**src/rtl/if_id_fifo_pkg.sv**
```systemverilog
// Shared widths and the IF->ID bundle type.
// Defaults mirror the core's address/instruction widths.
package if_id_fifo_pkg;

  localparam int AddrLen  = 32;
  localparam int InstLen  = 32;
  localparam int DefDepth = 4;

  localparam logic [31:0] ZERO_WORD = 32'h0;

  typedef struct packed {
    logic [AddrLen-1:0] pc;
    logic [InstLen-1:0] inst;
  } if_id_t;

endpackage

```
**src/rtl/if_id_fifo_if.sv**
```systemverilog
// Fetch/decode handshake bundle around the IF->ID queue.
// The master drives fetch data and decode ready; the slave is the queue.
interface if_id_fifo_if
  import if_id_fifo_pkg::*;
#(
  parameter int ADDR_W = AddrLen,
  parameter int INST_W = InstLen,
  parameter int DEPTH  = DefDepth
);
  localparam int PTR_W = $clog2(DEPTH);

  logic              if_valid;
  logic              if_ready;
  logic [ADDR_W-1:0] if_pc;
  logic [INST_W-1:0] if_inst;
  logic              id_valid;
  logic              id_ready;
  logic [ADDR_W-1:0] id_pc;
  logic [INST_W-1:0] id_inst;
  logic [PTR_W:0]    count;

  modport master (
    output if_valid, if_pc, if_inst, id_ready,
    input  if_ready, id_valid, id_pc, id_inst, count
  );

  modport slave (
    input  if_valid, if_pc, if_inst, id_ready,
    output if_ready, id_valid, id_pc, id_inst, count
  );

endinterface

```
**src/rtl/if_id_fifo_mem.sv**
```systemverilog
// Queue storage: one write port, one asynchronous read port.
// Cleared on reset so the idle read value is deterministic.
module if_id_fifo_mem #(
  parameter  int DEPTH = 4,
  parameter  int W     = 64,
  localparam int PTR_W = $clog2(DEPTH)
) (
  input  logic             clk,
  input  logic             rst_n,
  input  logic             we_i,
  input  logic [PTR_W-1:0] waddr_i,
  input  logic [W-1:0]     wdata_i,
  input  logic [PTR_W-1:0] raddr_i,
  output logic [W-1:0]     rdata_o
);

  logic [W-1:0] mem_q [DEPTH];

  always_ff @(posedge clk or negedge rst_n) begin
    if (!rst_n) begin
      for (int i = 0; i < DEPTH; i++)
        mem_q[i] <= '0;
    end else if (we_i) begin
      mem_q[waddr_i] <= wdata_i;
    end
  end

  assign rdata_o = mem_q[raddr_i];

endmodule

```
**src/rtl/if_id_fifo.sv**
```systemverilog
// IF->ID decoupling queue: DEPTH {pc,inst} pairs, one-cycle latency.
// Ready/valid come from registered count only; flush beats rdy.
module if_id_fifo
  import if_id_fifo_pkg::*;
#(
  parameter int ADDR_W = AddrLen,
  parameter int INST_W = InstLen,
  parameter int DEPTH  = DefDepth
) (
  input  logic        clk,
  input  logic        rst_n,
  input  logic        rdy,
  input  logic        flush,
  if_id_fifo_if.slave bus
);

  localparam int PTR_W = $clog2(DEPTH);
  localparam int W     = ADDR_W + INST_W;
  localparam logic [PTR_W:0] FULL = (PTR_W+1)'(DEPTH);

  logic [PTR_W-1:0] wr_ptr_q, wr_ptr_d;
  logic [PTR_W-1:0] rd_ptr_q, rd_ptr_d;
  logic [PTR_W:0]   count_q, count_d;
  logic             push, pop;
  logic [W-1:0]     rdata;

  assign bus.if_ready = (count_q != FULL);
  assign bus.id_valid = (count_q != '0);
  assign bus.count    = count_q;

  assign push = rdy & bus.if_valid & bus.if_ready;
  assign pop  = rdy & bus.id_valid & bus.id_ready;

  always_comb begin
    wr_ptr_d = wr_ptr_q;
    rd_ptr_d = rd_ptr_q;
    count_d  = count_q;
    unique case (1'b1)
      flush: begin
        wr_ptr_d = '0;
        rd_ptr_d = '0;
        count_d  = '0;
      end
      default: begin
        if (push) wr_ptr_d = wr_ptr_q + 1'b1;
        if (pop)  rd_ptr_d = rd_ptr_q + 1'b1;
        if (push && !pop) count_d = count_q + 1'b1;
        if (pop && !push) count_d = count_q - 1'b1;
      end
    endcase
  end

  always_ff @(posedge clk or negedge rst_n) begin
    if (!rst_n) begin
      wr_ptr_q <= '0;
      rd_ptr_q <= '0;
      count_q  <= '0;
    end else begin
      wr_ptr_q <= wr_ptr_d;
      rd_ptr_q <= rd_ptr_d;
      count_q  <= count_d;
    end
  end

  if_id_fifo_mem #(
    .DEPTH (DEPTH),
    .W     (W)
  ) u_mem (
    .clk     (clk),
    .rst_n   (rst_n),
    .we_i    (push & ~flush),
    .waddr_i (wr_ptr_q),
    .wdata_i ({bus.if_pc, bus.if_inst}),
    .raddr_i (rd_ptr_q),
    .rdata_o (rdata)
  );

  // Stale slots stay in memory after pops/flush; hide them when empty.
  assign bus.id_pc   = bus.id_valid ? rdata[W-1:INST_W] : '0;
  assign bus.id_inst = bus.id_valid ? rdata[INST_W-1:0] : '0;

`ifndef SYNTHESIS
  a_no_overflow: assert property (
    @(posedge clk) disable iff (!rst_n)
    !(push && count_q == FULL));

  a_no_underflow: assert property (
    @(posedge clk) disable iff (!rst_n)
    !(pop && count_q == '0));
`endif

endmodule

```
**src/flat_wrapper.sv**
```systemverilog
// flat-port wrapper written by rule: the top's interface ports become plain ports
module if_id_fifo_flat import if_id_fifo_pkg::*;
#(
  parameter int ADDR_W = AddrLen,
  parameter int INST_W = InstLen,
  parameter int DEPTH  = DefDepth
)
  (clk, rst_n, rdy, flush, bus_if_valid, bus_if_pc, bus_if_inst, bus_id_ready, bus_if_ready, bus_id_valid, bus_id_pc, bus_id_inst, bus_count);
  if_id_fifo_if #(.ADDR_W(ADDR_W), .INST_W(INST_W), .DEPTH(DEPTH)) bus_i ();
  input  logic clk;
  input  logic rst_n;
  input  logic rdy;
  input  logic flush;
  input wire logic [$bits(bus_i.if_valid)-1:0] bus_if_valid;
  input wire logic [$bits(bus_i.if_pc)-1:0] bus_if_pc;
  input wire logic [$bits(bus_i.if_inst)-1:0] bus_if_inst;
  input wire logic [$bits(bus_i.id_ready)-1:0] bus_id_ready;
  output wire logic [$bits(bus_i.if_ready)-1:0] bus_if_ready;
  output wire logic [$bits(bus_i.id_valid)-1:0] bus_id_valid;
  output wire logic [$bits(bus_i.id_pc)-1:0] bus_id_pc;
  output wire logic [$bits(bus_i.id_inst)-1:0] bus_id_inst;
  output wire logic [$bits(bus_i.count)-1:0] bus_count;
  assign bus_i.if_valid = bus_if_valid;
  assign bus_i.if_pc = bus_if_pc;
  assign bus_i.if_inst = bus_if_inst;
  assign bus_i.id_ready = bus_id_ready;
  assign bus_if_ready = bus_i.if_ready;
  assign bus_id_valid = bus_i.id_valid;
  assign bus_id_pc = bus_i.id_pc;
  assign bus_id_inst = bus_i.id_inst;
  assign bus_count = bus_i.count;
  if_id_fifo #(.ADDR_W(ADDR_W), .INST_W(INST_W), .DEPTH(DEPTH)) u_core (.clk(clk), .rst_n(rst_n), .rdy(rdy), .flush(flush), .bus(bus_i));
endmodule
```
**config.mk**
```make
export PLATFORM = ihp-sg13g2
export DESIGN_NAME = if_id_fifo_flat
export DESIGN_NICKNAME = d
export VERILOG_FILES = /design/src/rtl/if_id_fifo_pkg.sv /design/src/rtl/if_id_fifo_if.sv /design/src/rtl/if_id_fifo_mem.sv /design/src/rtl/if_id_fifo.sv /design/src/flat_wrapper.sv
export SDC_FILE = /design/constraint.sdc
export NUM_CORES = 1
export LEC_CHECK = 0
export ABC_AREA = 1
export BUFFER_PORTS_ARGS = -buffer_cell sg13g2_buf_2
export CAP_MARGIN = 15
export CORE_UTILIZATION = 40
export CTS_CLUSTER_SIZE = 8
export DETAILED_ROUTE_END_ITERATION = 12
export PLACE_DENSITY_LB_ADDON = 0.2
export SYNTH_ARGS = -nofsm -noshare
export SYNTH_HDL_FRONTEND = slang
export SYNTH_SLANG_ARGS = --single-unit
```
**constraint.sdc**
```tcl
create_clock -name clk -period 2.55 [get_ports clk]
set_input_delay 0.255 -clock clk [delete_from_list [all_inputs] [get_ports clk]]
set_output_delay 0.255 -clock clk [all_outputs]
set_load 0.005 [all_outputs]
```
==> results of run 1 <==
[per-layer routing]
metal   share of wire (%)  routed length, microns
Metal2                 55                   25400
Metal5                  0                       0
Metal3                 44                   20500
Metal4                1.1                     493
[sequential cells by signal, indices dropped and copies added, names as in the netlist]
register,flops
u_core.rd_ptr_q,2
u_core.bus.count,3
u_core.u_mem.mem_q,256
u_core.wr_ptr_q,2
[cells by family after synthesis]
kind of cell,count (synthesis),share of synthesized area [%]
AO/OA/AOI/OAI,451,17.2
buffers and inverters,249,12.2
flip-flops,263,54.1
multiplexers,1,0.0761
AND/OR/NAND/NOR,487,16.5
[placed cells by master, fill, tap and decap left out, drive strengths merged]
master,netlist,final
nor2,6,6
a21oi,129,129
nor2b,2,2
nor3,3,3
nand3,74,74
mux2,1,1
nand2,271,271
nand4,2,2
dfrbpq,263,263
inv,139,140
nand2b,129,129
o21ai,322,322
buf,110,396
[worst reg2reg max path: cells and delay by family (launching register included)]
| kind | cells | stage delay [ns] |
|---|---|---|
| and+or+nand+nor | 2 | 0.56 |
| buffers and inverters | 2 | 0.46 |
| AOI/OAI and AO/OA | 2 | 0.24 |
| DFF | 1 | 0.23 |
[power groups by stage]
| stage | Sequential, W | Combinational [W] | Clock [W] |
|---|---|---|---|
| after floorplan | 0.00666 | 0.000838 | 0 |
| after global placement | 0.00672 | 0.00126 | 0 |
| after detailed placement | 0.00672 | 0.00128 | 0 |
| after CTS | 0.00668 | 0.00129 | 0.00383 |
| after global routing | 0.00673 | 0.00144 | 0.00399 |
| final | 0.00668 | 0.00127 | 0.00379 |
[stage by stage]
stage          power (W)  hold WS [ns]  util (%)
5_1_grt           0.0122        0.0868      45.1
3_5_place_dp     0.00800         0.279      41.6
6_report          0.0117         0.122      45.1
2_1_floorplan    0.00750         0.264         -
3_3_place_gp     0.00798         0.275      41.6
4_1_cts           0.0118        0.0899      45.1
[path summary, 6_finish.rpt]
| kind | from | slack, ns | depth (start not counted) | endpoint |
|---|---|---|---|---|
| setup / recovery | u_core.rd_ptr_q[0] | 0.65 | 9 | bus_id_pc[4] |
| hold / removal | flush | 0.12 | 2 | u_core.rd_ptr_q[0] |
| setup reg to reg | u_core.bus.count[0] | 0.94 | 6 | u_core.u_mem.mem_q[57] |
| hold reg to reg | u_core.u_mem.mem_q[158] | 0.28 | 2 | u_core.u_mem.mem_q[158] |
| max in group asynchronous | rst_n | 1.53 | 5 | u_core.u_mem.mem_q[183] |
| min in group asynchronous | rst_n | 0.30 | 2 | u_core.u_mem.mem_q[177] |
[cell type report]
type / count / share of cell area, %
clock buffer: 49 / 7.64
clock inverter: 1 / 0.0205
inverter: 139 / 2.87
multi-input combinational: 939 / 30.3
sequential: 263 / 48.6
timing repair buffer: 347 / 10.6
==> flow_summary_export.csv, run 1 <==
group,metric,value,unit
cts,clkSinkCount,263,
cells_and_area,fin_area,0.0265,sq mm
sta,totalNegativeSetupSlack,0,ns
power_and_ir_drop,switch_share,18.3,%
critical_path,critical_path.slowest_cell,"dfrbpq_1",
sta,unrepaired_setup_endpoints_after_global_routing,"false",
synth,most_frequently_used_flop_master_after_synthesis,"dfrbpq_1",
sta,slew_violations,0,
placement,placement.cell_area,0.0245,sq mm
synth,largest_cells_by_area_after_synthesis,"dfrbpq_1, o21ai_1, nand2_1",
power_and_ir_drop,p_switching,0.00214,W
floorplanning,coreArea,0.0589,sq mm
power_and_ir_drop,vdd_ir_drop_max,8580,uV
floorplanning,floorplan.rows,64,
critical_path,required_time_of_the_worst_setup_path,2.30,ns
cts,cts.repair.resized,0,
cts,clk_path_buf_depth,3,
power_and_ir_drop,power.clock.fraction,32.3,%
placement,final_weighted_congestion_in_routability_driven_placement,0.490,
power_and_ir_drop,p_int,0.00959,W
grt,grt_use_metal4,0,%
detailed_routing,initial_detailed_routing_violation_count,379,
detailed_routing,drc,0,
sta,number_of_max_fanout_violations_in_the_final_report,0,
critical_path,timing.critical_path.cells,"inv_2 -> buf_2 -> buf_1 -> buf_1 -> buf_1 -> a21oi_1 -> o21ai_1 -> a21oi_1 -> buf_2",
power_and_ir_drop,power_per_cell_area,442,mW/mm^2
critical_path,timing.setup.critical_path_class,"flop to output port",
synth,synth_area,0.0238,sq mm
sta,post-route-worst-setup-slack,0.652,ns
power_and_ir_drop,p_seq_share,56.9,%
detailed_routing,first_pass_iters,6,
synth,synth-warning-count,1,
cts,clk-insertion-delay-late,0.30,ns
cells_and_area,multiInputGateArea,0.00805,sq mm
sta,setup_viol_count_final,0,
floorplanning,die-width,279,microns
cells_and_area,nNetsFinal,1802,
synth,avg_synthesized_cell_area,16.4,sq um
detailed_routing,route.vias.total,10500,
critical_path,crit_top_cell,"buf_1",
cts,cts-hold-fix-buffers,0,
critical_path,worstSetupStartpointType,"flop",
grt,first_pass_grt_wire_length,73200,microns
sta,share_of_the_clock_period_used_by_the_worst_path,74.4,%
synth,synthDominantCellAreaShare,54.1,%
run_status,status,"finished, final reports clean",
grt,grt_max_degree,9,
grt,grt_antenna_before_repair,0,
detailed_routing,post_drt_wl_per_cell,26.7,microns
synth,synth.lib_cells_used.distinct,21,
detailed_routing,routed_wirelength,46300,microns
sta,finalWorstPathRequiredPeriod,1.90,ns
cts,cts_buffer_count,42,
critical_path,timing.critical_path.to_type,"output port",
power_and_ir_drop,comb_power_share,10.8,%
placement,dp_worst_setup_slack,0.807,ns
cts,clock_tree_from_tritoncts,"done",
grt,globalRoutemetal2Util,19.2,%
synth,yosys.cell_count.top_type,"o21ai_1",
cells_and_area,number_of_fill_cells_in_the_layout,3555,
cells_and_area,antenna-diode-count,0,
placement,post-dp-hpwl,35300,microns
critical_path,worst_path_dominant_cell_family,"buffers and inverters",
cts,htreeDepth,3,
sta,slew_headroom,79.4,%
sta,worst-slew-pin-transition,0.517,ns
sta,final-hold-violation-count,0,
synth,synth_cells,1451,
detailed_routing,antenna_left,0,
run,maxCapViolations,0,
cells_and_area,fraction_of_final_layout_cells_sized_beyond_drive_strength_1,11.9,%
cells_and_area,post_layout_nonfiller_instances,1738,
synth,post-synth-top-area-cell,"dfrbpq_1",
power_and_ir_drop,p_leak,2170,nW
placement,dpl.cell_count,1688,
sta,fin_worst_skew,0.00466,ns
floorplanning,taps,0,
critical_path,worst-path-max-fanout,8,
synth,synth_common_cells,"o21ai_1, nand2_1, dfrbpq_1",
sta,clock.fmax,527,MHz
synth,synth-seq-area-share,54.1,%
cts,post-cts-setup-buffers,0,
grt,top_usage_layer,"Metal2",
critical_path,cp_data_arrival_time,1.64,ns
placement,total_of_buffers_placed_on_input_and_output_ports,138,
synth,yosys_register_bits,263,
floorplanning,io-pin-count,139,
synth,postSynthNetCount,1521,
floorplanning,dieArea,0.0779,sq mm
critical_path,critical_path_buf_inv_count,6,
grt,groute.usage.overall,7.84,%
critical_path,slowest_delay,0.22,ns
grt,metal3_track_utilization_from_global_routing,12.7,%
grt,gr-total-overflow,0,
floorplanning,floorplan.initialDensity,40.5,%
worst_hold_path,holdCritPathClass,"input pin to flop",
cts,clkSlewWorstSetupHoldPaths,0.02,ns
floorplanning,die-height,279,microns
cells_and_area,layout.area.seq,0.0129,sq mm
cells_and_area,areaGrowthSynthToFinish,11.4,%
detailed_routing,route.detailed.vias_per_inst,6.01,
cts,cts_root_buffer,"buf_8",
grt,grt_pass1_vias,11100,
No activity file was read; power rests on OpenSTA's default activity.
==> run 2, diff against run 1 <==
clock period = 1.76 ns   (was 2.55 ns; I/O delays follow)
==> run 2 against run 1 <==
- combinational power grew 47%
- die area is the same
- first-iteration DRC count grew 18%
- core utilization grew 0.56 points
- clock power grew 45%
- setup slack lost 0.47 ns
- critical path type unchanged
==> flow_summary_export.csv, run 2 (synthesis results as in run 1) <==
group,metric,value,unit
cells_and_area,number_of_fill_cells_in_the_layout,3576,
critical_path,timing.critical_path.to_type,"output port",
cells_and_area,regMostFlops,"u_core.u_mem.mem_q",
grt,gr-total-overflow,0,
cells_and_area,layout.area.seq,0.0129,sq mm
grt,grt_pass1_vias,11000,
run_status,status,"finished, final reports clean",
cells_and_area,utilization,45.6,%
critical_path,critical_path_buf_inv_count,5,
detailed_routing,route.vias.total,10600,
cts,clkSlewWorstSetupHoldPaths,0.03,ns
floorplanning,coreArea,0.0589,sq mm
power_and_ir_drop,pwr_total,0.0171,W
floorplanning,die-height,279,microns
placement,post-dp-hpwl,36000,microns
cells_and_area,post_layout_nonfiller_instances,1765,
floorplanning,taps,0,
cells_and_area,antenna-diode-count,0,
cells_and_area,areaGrowthSynthToFinish,12.7,%
cells_and_area,fraction_of_final_layout_cells_sized_beyond_drive_strength_1,13.4,%
cells_and_area,largest_reg_flops,256,
cts,cts_buffer_count,42,
sta,worst-slew-pin-transition,0.251,ns
run,maxCapViolations,0,
sta,clock.fmax,635,MHz
cells_and_area,layout_common_cells,"o21ai_1, nand2_1, dfrbpq_1",
floorplanning,die-width,279,microns
placement,dpl.cell_count,1715,
cts,clk_path_buf_depth,3,
power_and_ir_drop,vdd_ir_drop_max,16600,uV
cells_and_area,multiInputGateArea,0.00805,sq mm
sta,finalWorstPathRequiredPeriod,1.57,ns
grt,grt_antenna_before_repair,0,
cts,cts-hold-fix-buffers,0,
sta,share_of_the_clock_period_used_by_the_worst_path,89.5,%
grt,grt_max_degree,9,
detailed_routing,initial_detailed_routing_violation_count,449,
placement,total_of_buffers_placed_on_input_and_output_ports,138,
detailed_routing,routed_wirelength,47600,microns
critical_path,timing.setup.critical_path_class,"flop to output port",
power_and_ir_drop,power_per_cell_area,635,mW/mm^2
cts,clock_tree_from_tritoncts,"done",
detailed_routing,antenna_left,0,
grt,groute.usage.overall,7.96,%
cells_and_area,layout.cells.most_common,"o21ai_1",
placement,final_weighted_congestion_in_routability_driven_placement,0.493,
cells_and_area,nNetsFinal,1829,
sta,final-hold-violation-count,0,
floorplanning,dieArea,0.0779,sq mm
floorplanning,io-pin-count,139,
floorplanning,floorplan.initialDensity,40.5,%
sta,unrepaired_setup_endpoints_after_global_routing,"false",
grt,first_pass_grt_wire_length,73900,microns
detailed_routing,route.detailed.vias_per_inst,6.00,
sta,setup_viol_count_final,0,
cts,post-cts-setup-buffers,0,
critical_path,slowest_delay,0.18,ns
sta,fin_worst_skew,0.00892,ns
floorplanning,floorplan.rows,64,
cts,clkSinkCount,263,
cts,cts_root_buffer,"buf_8",
cts,htreeDepth,3,
critical_path,worst-path-max-fanout,8,
sta,hold_slack,0.0470,ns
critical_path,required_time_of_the_worst_setup_path,1.58,ns
sta,slew_headroom,90.0,%
critical_path,timing.critical_path.cells,"inv_2 -> buf_1 -> buf_2 -> buf_1 -> a21oi_1 -> o21ai_1 -> a21oi_1 -> buf_2",
critical_path,critical_path.slowest_cell,"dfrbpq_1",
power_and_ir_drop,p_leak,2140,nW
worst_hold_path,holdCritPathClass,"input pin to flop",
cts,clk-insertion-delay-late,0.31,ns
detailed_routing,drc,0,
critical_path,worstSetupStartpointType,"flop",
sta,slew_violations,0,
detailed_routing,first_pass_iters,5,
critical_path,worst_path_dominant_cell_family,"buffers and inverters",
sta,totalNegativeSetupSlack,0,ns
sta,number_of_max_fanout_violations_in_the_final_report,0,
detailed_routing,post_drt_wl_per_cell,27.0,microns
critical_path,cp_data_arrival_time,1.40,ns
==> run 2: changes by cell type in the layout (fill, tap and decap cells not counted), sizes merged <==
cell and change:
buf +27
==> run 2: through the flow <==
| stage | area [sq um] | setup WS [ns] |
|---|---|---|
| floorplan | 23800 | 0.775 |
| global placement | 24800 | 0.379 |
| detailed placement | 24800 | 0.342 |
| CTS | 26800 | 0.0309 |
| global route | 26900 | 0.0120 |
| finish | 26900 | 0.185 |
==> run 2: worst paths after layout <==
kind                                        start                 endpoint  slack, ns  depth (start not counted)
max in group asynchronous                   rst_n  u_core.u_mem.mem_q[198]       1.01                          4
hold reg to reg            u_core.u_mem.mem_q[83]   u_core.u_mem.mem_q[83]       0.28                          2
hold / removal                              flush       u_core.rd_ptr_q[1]       0.05                          2
min in group asynchronous                   rst_n  u_core.u_mem.mem_q[191]       0.28                          2
setup / recovery               u_core.rd_ptr_q[0]            bus_id_pc[12]       0.19                          8
setup reg to reg              u_core.bus.count[0]  u_core.u_mem.mem_q[168]       0.37                          7
==> run 2: repair_timing <==
| action | 4_1_cts | 5_1_grt |
|---|---|---|
| pin swaps | 0 | 0 |
| resized for setup | 1 | 8 |
| endpoints found under the setup margin | 1 | 25 |
==> run 2: final cells by class <==
| cell class | count | share of cell area, % |
|---|---|---|
| multi-input combinational | 939 | 30.0 |
| timing repair buffer | 374 | 11.7 |
| sequential | 263 | 48.0 |
| inverter | 139 | 2.84 |
| clock buffer | 49 | 7.54 |
| clock inverter | 1 | 0.0203 |
==> run 2: layer usage <==
layer / GRT usage [%] / wire [microns] / vias up
Metal1: - / - / 5587
Metal4: 0 / 709 / 0
Metal3: 12.9 / 21200 / 109
Metal2: 19.6 / 25800 / 4902
Metal5: 0 / 0 / -
==> run 2: where the power goes <==
group	total [W]	switching (W)	internal [W]
sequential	0.00969	0.000306	0.00938
combinational	0.00187	0.000991	0.000879
clock	0.00550	0.00184	0.00366
total	0.0171	0.00313	0.0139
==> run 3, diff against run 2 <==
clock period = 1.6 ns   (was 1.76 ns; I/O delays follow)
==> run 3 against run 2 <==
- clock power up 9.8%
- clock skew down 0.0021 ns
- design area up 0.75%
- first-iteration DRC count up 2.4%
- total power up 10%
- highest routed layer is now Metal5
==> flow_summary_export.csv, run 3 (synthesis results as in run 1) <==
group,metric,value,unit
cells_and_area,antenna-diode-count,0,
sta,totalNegativeSetupSlack,0,ns
detailed_routing,initial_detailed_routing_violation_count,460,
floorplanning,die-width,279,microns
grt,grt_pass1_vias,10900,
run_status,status,"finished, final reports clean",
sta,unrepaired_setup_endpoints_after_global_routing,"false",
floorplanning,taps,0,
cells_and_area,utilization,46.0,%
cells_and_area,nNetsFinal,1824,
critical_path,required_time_of_the_worst_setup_path,1.44,ns
floorplanning,floorplan.initialDensity,40.5,%
floorplanning,die-height,279,microns
placement,total_of_buffers_placed_on_input_and_output_ports,138,
cts,cts_buffer_count,42,
power_and_ir_drop,switch_share,18.3,%
power_and_ir_drop,vdd_ir_drop_max,14900,uV
sta,finalWorstPathRequiredPeriod,1.46,ns
sta,number_of_max_fanout_violations_in_the_final_report,0,
power_and_ir_drop,p_leak,2140,nW
detailed_routing,route.layer.metal2.wl,25600,microns
cts,htreeDepth,3,
cells_and_area,largest_reg_flops,256,
cts,clk_path_buf_depth,3,
cells_and_area,layout_common_cells,"o21ai_1, nand2_1, dfrbpq_1",
critical_path,timing.setup.critical_path_class,"flop to output port",
critical_path,timing.critical_path.to_type,"output port",
power_and_ir_drop,p_int,0.0153,W
cts,cts_root_buffer,"buf_8",
detailed_routing,post_drt_wl_per_cell,26.4,microns
power_and_ir_drop,p_seq_share,56.7,%
cells_and_area,areaGrowthSynthToFinish,13.6,%
detailed_routing,drc,0,
power_and_ir_drop,pwr_total,0.0188,W
critical_path,cp_data_arrival_time,1.30,ns
detailed_routing,route.metal4.wl,588,microns
sta,fin_worst_skew,0.00686,ns
detailed_routing,route.detailed.vias_per_inst,6.02,
sta,worst-slew-pin-transition,0.266,ns
grt,gr-total-overflow,0,
detailed_routing,wl_metal3,20200,microns
sta,slew_violations,0,
floorplanning,floorplan.rows,64,
sta,slew_headroom,89.4,%
detailed_routing,antenna_left,0,
cells_and_area,layout.cells.most_common,"o21ai_1",
detailed_routing,first_pass_iters,4,
sta,clock.fmax,684,MHz
grt,groute.usage.overall,7.71,%
critical_path,worstSetupStartpointType,"flop",
cells_and_area,regMostFlops,"u_core.u_mem.mem_q",
cells_and_area,fraction_of_final_layout_cells_sized_beyond_drive_strength_1,15.3,%
placement,post-dp-hpwl,35000,microns
cts,clk-insertion-delay-late,0.30,ns
cts,clkSlewWorstSetupHoldPaths,0.03,ns
cts,clkSinkCount,263,
sta,setup_viol_count_final,0,
grt,grt_antenna_before_repair,0,
run,maxCapViolations,0,
power_and_ir_drop,p_switching,0.00343,W
floorplanning,coreArea,0.0589,sq mm
placement,final_weighted_congestion_in_routability_driven_placement,0.485,
sta,final-hold-violation-count,0,
power_and_ir_drop,power_per_cell_area,694,mW/mm^2
detailed_routing,route.vias.total,10600,
floorplanning,dieArea,0.0779,sq mm
power_and_ir_drop,comb_power_share,11.1,%
power_and_ir_drop,power.clock.fraction,32.2,%
sta,share_of_the_clock_period_used_by_the_worst_path,91.3,%
grt,first_pass_grt_wire_length,71900,microns
floorplanning,io-pin-count,139,
detailed_routing,routed_wirelength,46400,microns
worst_hold_path,holdCritPathClass,"input pin to flop",
cts,clock_tree_from_tritoncts,"done",
grt,grt_max_degree,9,
critical_path,worst-path-max-fanout,8,
## run 3: cell count changes in the layout (fill, tap and decap cells not counted), sizes merged
cell  change
buf       -5
## run 3: power by group through the flow
stage	Clock (W)	Sequential, W	Combinational (W)
finish	0.00604	0.0106	0.00209
global route	0.00636	0.0107	0.00236
CTS	0.00610	0.0107	0.00209
detailed placement	0	0.0107	0.00208
global placement	0	0.0107	0.00205
floorplan	0	0.0106	0.00134
## run 3: final cells by class
type | instances | area (sq um)
Clock inverter | 1 | 5.44
Sequential cell | 263 | 12900
Fill cell | 3562 | 31800
Timing Repair Buffer | 369 | 3330
Inverter | 139 | 767
Multi-Input combinational cell | 939 | 8050
Clock buffer | 49 | 2030
## run 3: layer usage
| layer | vias to the layer above | global-route usage, % | share of wire (%) |
|---|---|---|---|
| Metal5 | - | 0 | 0.022 |
| Metal4 | 6 | 0 | 1.3 |
| Metal3 | 104 | 12.2 | 43 |
| Metal2 | 4909 | 19.3 | 55 |
| Metal1 | 5569 | - | - |
## run 3: path summary, 6_finish.rpt
| path | from | endpoint | slack [ns] | cells after the start |
|---|---|---|---|---|
| setup reg to reg | u_core.bus.count[1] | u_core.u_mem.mem_q[59] | 0.16 | 8 |
| setup / recovery | u_core.rd_ptr_q[0] | bus_id_pc[10] | 0.14 | 8 |
| hold reg to reg | u_core.u_mem.mem_q[234] | u_core.u_mem.mem_q[234] | 0.28 | 2 |
| hold / removal | flush | u_core.rd_ptr_q[1] | 0.04 | 2 |
| max in group asynchronous | rst_n | u_core.u_mem.mem_q[217] | 0.90 | 3 |
| min in group asynchronous | rst_n | u_core.u_mem.mem_q[117] | 0.29 | 2 |
## run 3: repair_timing
item                                   in CTS  in global routing
hold buffers                                0                  0
setup endpoints to repair                  47                 59
resized for setup                           9                 24
endpoints found under the hold margin       0                  0
setup buffers                               0                  3
pin swaps                                   0                  1
## run 3: per-stage QoR
step           hold WS [ns]  setup slack [ns]  cells  instance area, sq um
4_1_cts              0.0192           0.00260   1757                 27000
3_3_place_gp          0.275             0.196   1707                 24900
6_report             0.0423             0.139   1760                 27100
5_1_grt              0.0136          0.000796   1760                 27100
3_5_place_dp          0.278             0.167   1707                 24900
2_1_floorplan         0.257             0.615   1451                 23800
## run 3: critical path: stages (launching register included)
cell	delay [ns]
dfrbpq_2	0.21
inv_4	0.05
buf_8	0.08
buf_1	0.12
buf_2	0.15
a21oi_1	0.09
o21ai_1	0.06
a21oi_1	0.13
buf_2	0.11
